==> src/rtl/vram_trace_writer_if.sv <==
// Sample stream in, VRAM write port out, for the trace writer.
interface vram_trace_writer_if;
  logic signed [9:0] sampleData;
  logic              sampleValid;
  logic              sampleReady;
  logic [9:0]        vramWriteAddr;
  logic signed [9:0] vramInData;
  logic              vramWrEn;
  logic              frameDone;

  // Writer side: consumes samples, drives the RAM write port.
  modport master (
    input  sampleData, sampleValid,
    output sampleReady, vramWriteAddr, vramInData, vramWrEn, frameDone
  );

  // Environment side: sample source and RAM.
  modport slave (
    output sampleData, sampleValid,
    input  sampleReady, vramWriteAddr, vramInData, vramWrEn, frameDone
  );
endinterface

==> src/rtl/vram_trace_writer.sv <==
// Writes one captured trace per frame into the VGA column buffer RAM.
// A capture starts on a vSync falling edge, optionally waits for a rising
// level crossing, then writes COLUMNS clamped Y values at addresses 0..N-1.
module vram_trace_writer #(
  parameter int unsigned COLUMNS      = 1024,
  parameter int          CLAMP_MIN    = 16,
  parameter int          CLAMP_MAX    = 752,
  parameter int unsigned TRIG_TIMEOUT = 2048
) (
  input  logic                inClock,
  input  logic                resetN,
  input  logic                vSync,
  input  logic [1:0]          runMode,
  input  logic                trigEnable,
  input  logic signed [9:0]   trigLevel,
  output logic                busy,
  vram_trace_writer_if.master bus
);
  localparam int unsigned COL_W = 10;
  localparam int unsigned TMO_W = $clog2(TRIG_TIMEOUT + 1);
  localparam logic [COL_W-1:0] LAST_COL = COL_W'(COLUMNS - 1);

  typedef enum logic [2:0] {
    S_IDLE,
    S_ARMED,
    S_TRIG,
    S_WRITE,
    S_DONE
  } state_e;

  state_e            state_q, state_d;
  logic [COL_W-1:0]  col_q, col_d;
  logic signed [9:0] prev_q, prev_d;
  logic              prev_valid_q, prev_valid_d;
  logic [TMO_W-1:0]  tmo_q, tmo_d;
  logic [9:0]        addr_q, addr_d;
  logic signed [9:0] data_q, data_d;
  logic              wren_q, wren_d;
  logic              done_q, done_d;
  logic              ready_q, ready_d;
  logic              busy_q, busy_d;
  logic              vs_meta_q, vs_sync_q, vs_prev_q;

  logic              vs_edge_c;
  logic              accept_c;
  logic              stop_c;
  logic              trig_hit_c;
  logic signed [9:0] clamped_c;

  // vSync is asynchronous to inClock: two-flop synchronizer plus edge history.
  always_ff @(posedge inClock or negedge resetN) begin
    if (!resetN) begin
      vs_meta_q <= 1'b1;
      vs_sync_q <= 1'b1;
      vs_prev_q <= 1'b1;
    end else begin
      vs_meta_q <= vSync;
      vs_sync_q <= vs_meta_q;
      vs_prev_q <= vs_sync_q;
    end
  end

  assign vs_edge_c  = vs_prev_q & ~vs_sync_q;
  assign accept_c   = bus.sampleValid & ready_q;
  assign stop_c     = (runMode == 2'b00) || (runMode == 2'b11);
  assign trig_hit_c = (prev_valid_q && (prev_q < trigLevel) && (bus.sampleData >= trigLevel))
                   || (tmo_q == TMO_W'(TRIG_TIMEOUT));

  // Limit the sample to the visible Y range; limits compare as plain integers.
  always_comb begin
    clamped_c = bus.sampleData;
    if (int'(bus.sampleData) < CLAMP_MIN) begin
      clamped_c = 10'(CLAMP_MIN);
    end else if (int'(bus.sampleData) > CLAMP_MAX) begin
      clamped_c = 10'(CLAMP_MAX);
    end
  end

  // Next-state and next-output logic; stop mode overrides every state.
  always_comb begin
    state_d      = state_q;
    col_d        = col_q;
    prev_d       = prev_q;
    prev_valid_d = prev_valid_q;
    tmo_d        = tmo_q;
    addr_d       = addr_q;
    data_d       = data_q;
    wren_d       = 1'b0;
    done_d       = 1'b0;

    if (stop_c) begin
      state_d = S_IDLE;
    end else begin
      unique case (state_q)
        S_IDLE: state_d = S_ARMED;
        S_ARMED: begin
          col_d        = '0;
          prev_valid_d = 1'b0;
          tmo_d        = '0;
          if (vs_edge_c) begin
            state_d = trigEnable ? S_TRIG : S_WRITE;
          end
        end
        S_TRIG: begin
          if (accept_c) begin
            if (trig_hit_c) begin
              wren_d  = 1'b1;
              addr_d  = '0;
              data_d  = clamped_c;
              col_d   = COL_W'(1);
              state_d = S_WRITE;
            end else begin
              prev_d       = bus.sampleData;
              prev_valid_d = 1'b1;
              tmo_d        = tmo_q + TMO_W'(1);
            end
          end
        end
        S_WRITE: begin
          if (accept_c) begin
            wren_d = 1'b1;
            addr_d = col_q;
            data_d = clamped_c;
            if (col_q == LAST_COL) begin
              done_d  = 1'b1;
              state_d = (runMode == 2'b01) ? S_ARMED : S_DONE;
            end else begin
              col_d = col_q + COL_W'(1);
            end
          end
        end
        S_DONE: state_d = S_DONE;
        default: state_d = S_IDLE;
      endcase
    end

    ready_d = (state_d == S_TRIG) || (state_d == S_WRITE);
    busy_d  = ready_d || (state_d == S_ARMED);
  end

  // State and registered outputs.
  always_ff @(posedge inClock or negedge resetN) begin
    if (!resetN) begin
      state_q      <= S_IDLE;
      col_q        <= '0;
      prev_q       <= '0;
      prev_valid_q <= 1'b0;
      tmo_q        <= '0;
      addr_q       <= '0;
      data_q       <= '0;
      wren_q       <= 1'b0;
      done_q       <= 1'b0;
      ready_q      <= 1'b0;
      busy_q       <= 1'b0;
    end else begin
      state_q      <= state_d;
      col_q        <= col_d;
      prev_q       <= prev_d;
      prev_valid_q <= prev_valid_d;
      tmo_q        <= tmo_d;
      addr_q       <= addr_d;
      data_q       <= data_d;
      wren_q       <= wren_d;
      done_q       <= done_d;
      ready_q      <= ready_d;
      busy_q       <= busy_d;
    end
  end

  assign bus.sampleReady   = ready_q;
  assign bus.vramWriteAddr = addr_q;
  assign bus.vramInData    = data_q;
  assign bus.vramWrEn      = wren_q;
  assign bus.frameDone     = done_q;
  assign busy              = busy_q;
endmodule

==> src/flat_wrapper.sv <==
// flat-port wrapper written by rule: the top's interface ports become plain ports
module vram_trace_writer_flat 
#(
  parameter int unsigned COLUMNS      = 1024,
  parameter int          CLAMP_MIN    = 16,
  parameter int          CLAMP_MAX    = 752,
  parameter int unsigned TRIG_TIMEOUT = 2048
)
  (inClock, resetN, vSync, runMode, trigEnable, trigLevel, busy, bus_sampleData, bus_sampleValid, bus_sampleReady, bus_vramWriteAddr, bus_vramInData, bus_vramWrEn, bus_frameDone);
  vram_trace_writer_if bus_i ();
  input  logic inClock;
  input  logic resetN;
  input  logic vSync;
  input  logic [1:0] runMode;
  input  logic trigEnable;
  input  logic signed [9:0] trigLevel;
  output logic busy;
  input wire logic [$bits(bus_i.sampleData)-1:0] bus_sampleData;
  input wire logic [$bits(bus_i.sampleValid)-1:0] bus_sampleValid;
  output wire logic [$bits(bus_i.sampleReady)-1:0] bus_sampleReady;
  output wire logic [$bits(bus_i.vramWriteAddr)-1:0] bus_vramWriteAddr;
  output wire logic [$bits(bus_i.vramInData)-1:0] bus_vramInData;
  output wire logic [$bits(bus_i.vramWrEn)-1:0] bus_vramWrEn;
  output wire logic [$bits(bus_i.frameDone)-1:0] bus_frameDone;
  assign bus_i.sampleData = bus_sampleData;
  assign bus_i.sampleValid = bus_sampleValid;
  assign bus_sampleReady = bus_i.sampleReady;
  assign bus_vramWriteAddr = bus_i.vramWriteAddr;
  assign bus_vramInData = bus_i.vramInData;
  assign bus_vramWrEn = bus_i.vramWrEn;
  assign bus_frameDone = bus_i.frameDone;
  vram_trace_writer #(.COLUMNS(COLUMNS), .CLAMP_MIN(CLAMP_MIN), .CLAMP_MAX(CLAMP_MAX), .TRIG_TIMEOUT(TRIG_TIMEOUT)) u_core (.inClock(inClock), .resetN(resetN), .vSync(vSync), .runMode(runMode), .trigEnable(trigEnable), .trigLevel(trigLevel), .busy(busy), .bus(bus_i));
endmodule
==> config.mk <==
export PLATFORM = ihp-sg13g2
export DESIGN_NAME = vram_trace_writer_flat
export DESIGN_NICKNAME = d
export VERILOG_FILES = /design/src/rtl/vram_trace_writer_if.sv /design/src/rtl/vram_trace_writer.sv /design/src/flat_wrapper.sv
export SDC_FILE = /design/constraint.sdc
export NUM_CORES = 1
export LEC_CHECK = 0
export BUFFER_PORTS_ARGS = -buffer_cell sg13g2_buf_2
export CAP_MARGIN = 20
export CORE_MARGIN = 24
export CORE_UTILIZATION = 45
export CTS_CLUSTER_DIAMETER = 120
export DETAILED_ROUTE_END_ITERATION = 10
export PLACE_DENSITY = 0.78
export SYNTH_ARGS = -nofsm -noshare
export SYNTH_HDL_FRONTEND = slang
export SYNTH_SLANG_ARGS = --single-unit
==> constraint.sdc <==
create_clock -name inClock -period 1.81 [get_ports inClock]
set_input_delay 0.181 -clock inClock [delete_from_list [all_inputs] [get_ports inClock]]
set_output_delay 0.181 -clock inClock [all_outputs]
set_load 0.005 [all_outputs]
### Word level (Yosys, flattened, before mapping)

Cells that the tools add are included.

| operators by class | value |
|---|---|
| $add $sub $neg | 2 |
| $lt $le $gt $ge | 4 |
| eq/ne operators | 16 |
| muxes and demuxes | 39 |
| bitwise logic cells | 5 |
| reduce and logical (&&, ||, !) cells | 15 |

Operators by type and width:

| cell | count |
|---|---|
| two-way mux 10 bit | 12 |
| one-hot mux 10 bit (2 select lines) | 2 |
| one-hot mux 10 bit (3 select lines) | 1 |
| two-way mux 12 bit | 2 |
| one-hot mux 12 bit (2 select lines) | 1 |
| two-way mux 3 bit | 7 |
| one-hot mux 3 bit (5 select lines) | 1 |
| adder 12 x 1 -> 12 bit, second input constant | 1 |
| equality test 12 bit, second input constant | 1 |
| equality test 3 x 2 -> 1 bit, second input constant | 4 |
| greater-than comparator 10 x 11 -> 1 bit, second input constant | 1 |
| two-way mux 1 bit | 11 |
| adder 10 x 1 -> 10 bit, second input constant | 1 |
| equality test 10 bit, second input constant | 1 |
| >= comparator 10 bit | 1 |
| < comparator 10 bit | 1 |
| < comparator 10 x 6 -> 1 bit, second input constant | 1 |
| AND reduction 4 bit | 2 |
| equality test 3 x 1 -> 1 bit, second input constant | 2 |
| inequality test 2 x 1 -> 1 bit, second input constant | 3 |
| AND reduction 6 bit | 1 |
| AND reduction 5 bit | 1 |
| logical OR 1 bit | 4 |
| inequality test 2 bit, second input constant | 2 |
| 11 further kinds | 17 |

| storage, ports and cells | value |
|---|---|
| bits in registers | 63 |
| output and inout bits | 24 |

### Depth between registers and ports, before layout

| depth | value |
|---|---|
| depth in word-level cells | 11 |
| gate-level depth with buffers | 9 |
| gate-level depth less buffers | 7 |

### Least setup slack after synthesis

Ideal clock, no wire load.

| timing path | value |
|---|---|
| path kind | register -> register |
| from | register u_core.ready_q (netlist: u_core.bus.sampleReady) |
| to | register u_core.prev_q[9] |
| setup time | 122 ps |
| arrival time | 1251 ps |
| data required time | 1688 ps |
| path slack | 437 ps |
| stages on the path, launching flop included | 8 |
| path buffers | 1 |
| cell sequence | dfrbpq_1 nor2b_2 nor2b_1 nand2b_1 nand2b_1 nor2_1 buf_2 mux2_1 |

| on the way | value |
|---|---|
| cells in the longest elaborated chain, start to end | 2 |

Ends and longest elaborated chain:

| item | line | RTL |
|---|---|---|
| start, declared | vram_trace_writer.sv:40 | `logic ready_q, ready_d;` |
| start signal, assigned | vram_trace_writer.sv:165 | `ready_q <= ready_d;` |
| AND 1 bit | vram_trace_writer.sv:64 | `assign accept_c = bus.sampleValid & ready_q;` |
| AND reduction 4 bit (no source line) | -- |  |
| end signal, assigned | vram_trace_writer.sv:158 | `prev_q <= prev_d;` |
| end, declared | vram_trace_writer.sv:33 | `logic signed [9:0] prev_q, prev_d;` |

No other way between the ends.
A chain may end at the register's enable or synchronous reset.

### Worst setup path in the final report

| timing path | value |
|---|---|
| from | register u_core.prev_q[4] |
| to | register u_core.tmo_q[5] |

| on the way | value |
|---|---|
| cells in the longest elaborated chain, start to end | 6 |

Ends and longest elaborated chain:

| item | line | RTL |
|---|---|---|
| < comparator 10 bit | vram_trace_writer.sv:66 | `assign trig_hit_c = (prev_valid_q && (prev_q < trigLevel) && (bus.sampleData >= trigLevel))` |
| logical AND 1 bit (2 in series) | vram_trace_writer.sv:66 |  |
| logical OR 1 bit | vram_trace_writer.sv:67 | `\|\| (tmo_q == TMO_W'(TRIG_TIMEOUT));` |
| inequality test 2 bit (no source line) | -- |  |
| AND reduction 4 bit (no source line) | -- |  |
| end signal, assigned | vram_trace_writer.sv:160 | `tmo_q <= tmo_d;` |
| end, declared | vram_trace_writer.sv:35 | `logic [TMO_W-1:0] tmo_q, tmo_d;` |

No other way between the ends.

==> run_results.csv <==
group,metric,value,unit
floorplanning,starting_density_of_the_core,47.4,%
route,detailedRoute.firstIterationViolations,198,
finish,final_util,55.2,%
critical_path,worstPathMaxFanout,8,
clocking,clock_latency,0.33,ns
placed_design,placement_stage_cell_area,0.00655,sq mm
power_and_ir_drop,sw_frac_of_total,16.8,%
power_and_ir_drop,comb_power_share,8.3,%
floorplanning,die_width,163,microns
sta,grt_setup_unrepaired,"yes",
min_path,hold_path_class,"primary input to asynchronous set/reset pin",
status,violations_in_the_final_reports,"max-fanout violations",
synthesis,synth_top_area_share,49.9,%
power_and_ir_drop,internal_power,2.75,mW
synthesis,synth.distinct_cells,35,
synthesis,synth.cell_area,0.00598,sq mm
critical_path,cp.arrival,1.83,ns
status,outcome,"finished, violations left",
route,ant_nets,0,
critical_path,setup.worst_path.start_class,"flop",
power_and_ir_drop,peakVddDrop,4720,uV
sta,fanout_violations,1,
synthesis,synth.cells.most_frequent,"dfrbpq_1 (61), o21ai_1 (43), nand2_1 (24), nor2_1 (24), inv_1 (23)",
synthesis,library_cell_occupying_the_most_area_in_the_post_synthesis_netlist,"dfrbpq_1",
floorplanning,std_cell_rows,29,
route,wire_per_inst,25.6,microns
clocking,tritoncts_clock_tree,"built",
global_route,remaining_global_route_overflow,0,
placed_design,portBuffers,49,
route,wl,11.6,mm
synthesis,synthesis.area_per_instance,16.3,sq um
critical_path,reg2reg_depth,9,
clocking,clock_sinks,61,
finish,fill_cells,690,
global_route,grt_use_total,6.13,%
floorplanning,die_area,0.0267,sq mm
power_and_ir_drop,power.clock.fraction,31.6,%
global_route,grt_max_degree,17,
clocking,clockRootBuffer,"buf_4",
power_and_ir_drop,p_seq_share,60.1,%
synthesis,yosysWarnings,1,
placed_design,routabilityCongestion,0.542,
sta,skew,0.00385,ns
finish,area_taken_by_multi_input_logic_gates,0.00275,sq mm
synthesis,synthesis.instances,366,
clocking,cts-buffers-inserted,17,
global_route,antenna_violations_before_repair,0,
critical_path,timing.critical_path.to_type,"flop",
global_route,grt_first_pass_wirelength,18.7,mm
floorplanning,io_pins,51,
sta,achievable_frequency,0.611,GHz
clocking,path_clk_slew,0.03,ns
finish,final_cells,453,
synthesis,synth.most_common_cell,"dfrbpq_1",
sta,tightestPinTransition,0.354,ns
finish,finalNetCount,479,
critical_path,crit_path_class,"flop to flop",
synthesis,ys_seq_area_share,49.9,%
critical_path,regToRegEndpoint,"u_core.tmo_q[5]",
power_and_ir_drop,total_switching_power,556,uW
sta,setup_viol,0,
critical_path,crit_start,"u_core.prev_q[4]",
clocking,maximum_level_of_the_cts_h_tree,4,
clocking,cts_max_path_buffers,2,
route,drc_errors,0,
sta,final_min_period_over_clock_period,90.5,%
sta,fin_setup_tns,0,ns
placed_design,place.detailed.hpwl,9.07,mm
finish,regArea,0.00299,sq mm
synthesis,synth.net_count,393,
critical_path,r2r-start,"u_core.prev_q[4]",
route,route.vias.total,2919,
finish,synthToLayoutAreaGrowth,16.5,%
power_and_ir_drop,static-leakage-power,393,nW
floorplanning,tapCellCount,0,
placed_design,dp_worst_setup_slack,0.141,ns
critical_path,setup.worst_path.end,"u_core.tmo_q[5]",
sta,finalWorstPathRequiredPeriod,1.64,ns
placed_design,placed_cells_incl_taps,432,
synthesis,yosys_most_used_dff,"dfrbpq_1",
critical_path,r2r_setup_slack,0.17,ns
finish,n_antenna_cell,0,
floorplanning,core_outline_area,0.0126,sq mm
global_route,grt_pass1_vias,2990,
synthesis,synth_top_cells_by_area,"dfrbpq_1 (50%), o21ai_1 (6.5%), mux2_1 (6.1%)",
finish,final_area,0.00697,sq mm
sta,finalHoldViolCount,0,
route,via_per_inst,6.44,
sta,timing.final.ws_setup,0.173,ns
run,max-cap-violations,0,
sta,worst_slew_margin_rel,85.9,%
sta,slew_viol_final,0,
critical_path,worst-endpoint-required,2.01,ns
floorplanning,fp.dieH,163,microns
power_and_ir_drop,power_density_over_the_cells,474,mW/mm^2
route,drt-pass1-iter-count,4,
synthesis,synth-seq-cells,61,
finish,post_route_cells_drive_above_1_share,17.4,%
-- flip-flops by register name, summed over array words and instances (netlist names) --
name,count
u_core.tmo_q,12
u_core.bus.vramWriteAddr,10
u_core.col_q,10
u_core.prev_q,10
u_core.bus.vramInData,9
u_core.state_q,2
u_core.bus.frameDone,1
u_core.bus.sampleReady,1
u_core.bus.vramWrEn,1
u_core.busy,1
u_core.prev_valid_q,1
u_core.vs_meta_q,1
u_core.vs_prev_q,1
u_core.vs_sync_q,1
-- per-stage QoR --
stage / hold slack, ns / power (mW)
6_report: 0.0687 / 3.31
5_1_grt: 0.0457 / 3.43
4_1_cts: 0.0553 / 3.33
3_5_place_dp: 0.186 / 2.28
3_3_place_gp: 0.185 / 2.27
2_1_floorplan: 0.184 / 2.14
-- worst min-delay path by stage --
stage	slack [ns]	to	cells past startpoint
2_1_floorplan	0.18	u_core.vs_sync_q	0
3_5_place_dp	0.19	u_core.vs_sync_q	0
4_1_cts	0.06	u_core.col_q[9]	1
3_3_place_gp	0.19	u_core.vs_sync_q	0
5_1_grt	0.05	u_core.col_q[9]	1
6_report	0.07	u_core.bus.sampleReady	1
-- cell families (layout without fill, tap and decap cells) --
logic type             Yosys count  in the layout  share of synthesized area (%)
AO/OA/AOI/OAI                   89             89                           15.2
other                            1              1                          0.121
multiplexers                    20             20                           6.06
AND/OR/NAND/NOR                158            158                           24.2
buffers and inverters           35            122                           3.97
flip-flops                      61             61                           49.9
XOR/XNOR                         2              2                          0.485
-- layout make-up --
type	instances	share of cell area (%)
Clock buffer	17	5.62
Clock inverter	3	0.234
Inverter	23	1.80
Multi-Input combinational cell	269	39.4
Sequential cell	61	42.9
Tie cell	1	0.104
Timing Repair Buffer	79	9.94
-- power groups by stage --
stage,Clock (mW),Combinational [mW],Sequential [mW]
after floorplan,0,0.141,1.99
after global placement,0,0.271,2.00
after detailed placement,0,0.276,2.01
after CTS,1.06,0.279,1.99
after global routing,1.13,0.307,2.00
final,1.04,0.275,1.99
-- critical path, cell delays in order, from the launching register on --
cell and delay, ns:
dfrbpq_1 0.18, inv_1 0.06, nand3_1 0.09, a221oi_1 0.15, nor4_1 0.07, a221oi_1 0.26, buf_1 0.21, or2_1 0.15
buf_1 0.20, o21ai_1 0.12
-- cells in the final DEF, fill, tap and decap left out, types with 2 or more instances in the layout --
cell type / count
nor2_1: 24
nand3_1: 11
a221oi_1: 5
nor4_1: 5
and2_1: 18
nor3_1: 11
inv_1: 26
nand2_1: 24
buf_8: 17
a21oi_1: 18
dfrbpq_1: 61
a22oi_1: 4
buf_1: 25
or4_1: 2
o21ai_1: 43
nand3b_1: 7
nand4_1: 8
buf_2: 52
a21o_1: 18
mux2_1: 20
nand2b_1: 20
or2_1: 2
nor2b_1: 17
and3_2: 2
-- metal layers --
layer	global-route usage, %	wire (microns)	vias to the layer above
Metal1	-	-	1498
Metal2	15.0	5570	1323
Metal3	9.96	5420	98
Metal4	0.119	598	0
Metal5	0	0	-
-- repair_timing --
item / 4_1_cts / 5_1_grt
setup buffers: 0 / 0
endpoints found under the hold margin: 1 / 0
resized for setup: 0 / 0
setup endpoints to repair: 0 / 2
hold buffers: 1 / 0
Note: power is estimated with default switching activity, not from simulation.
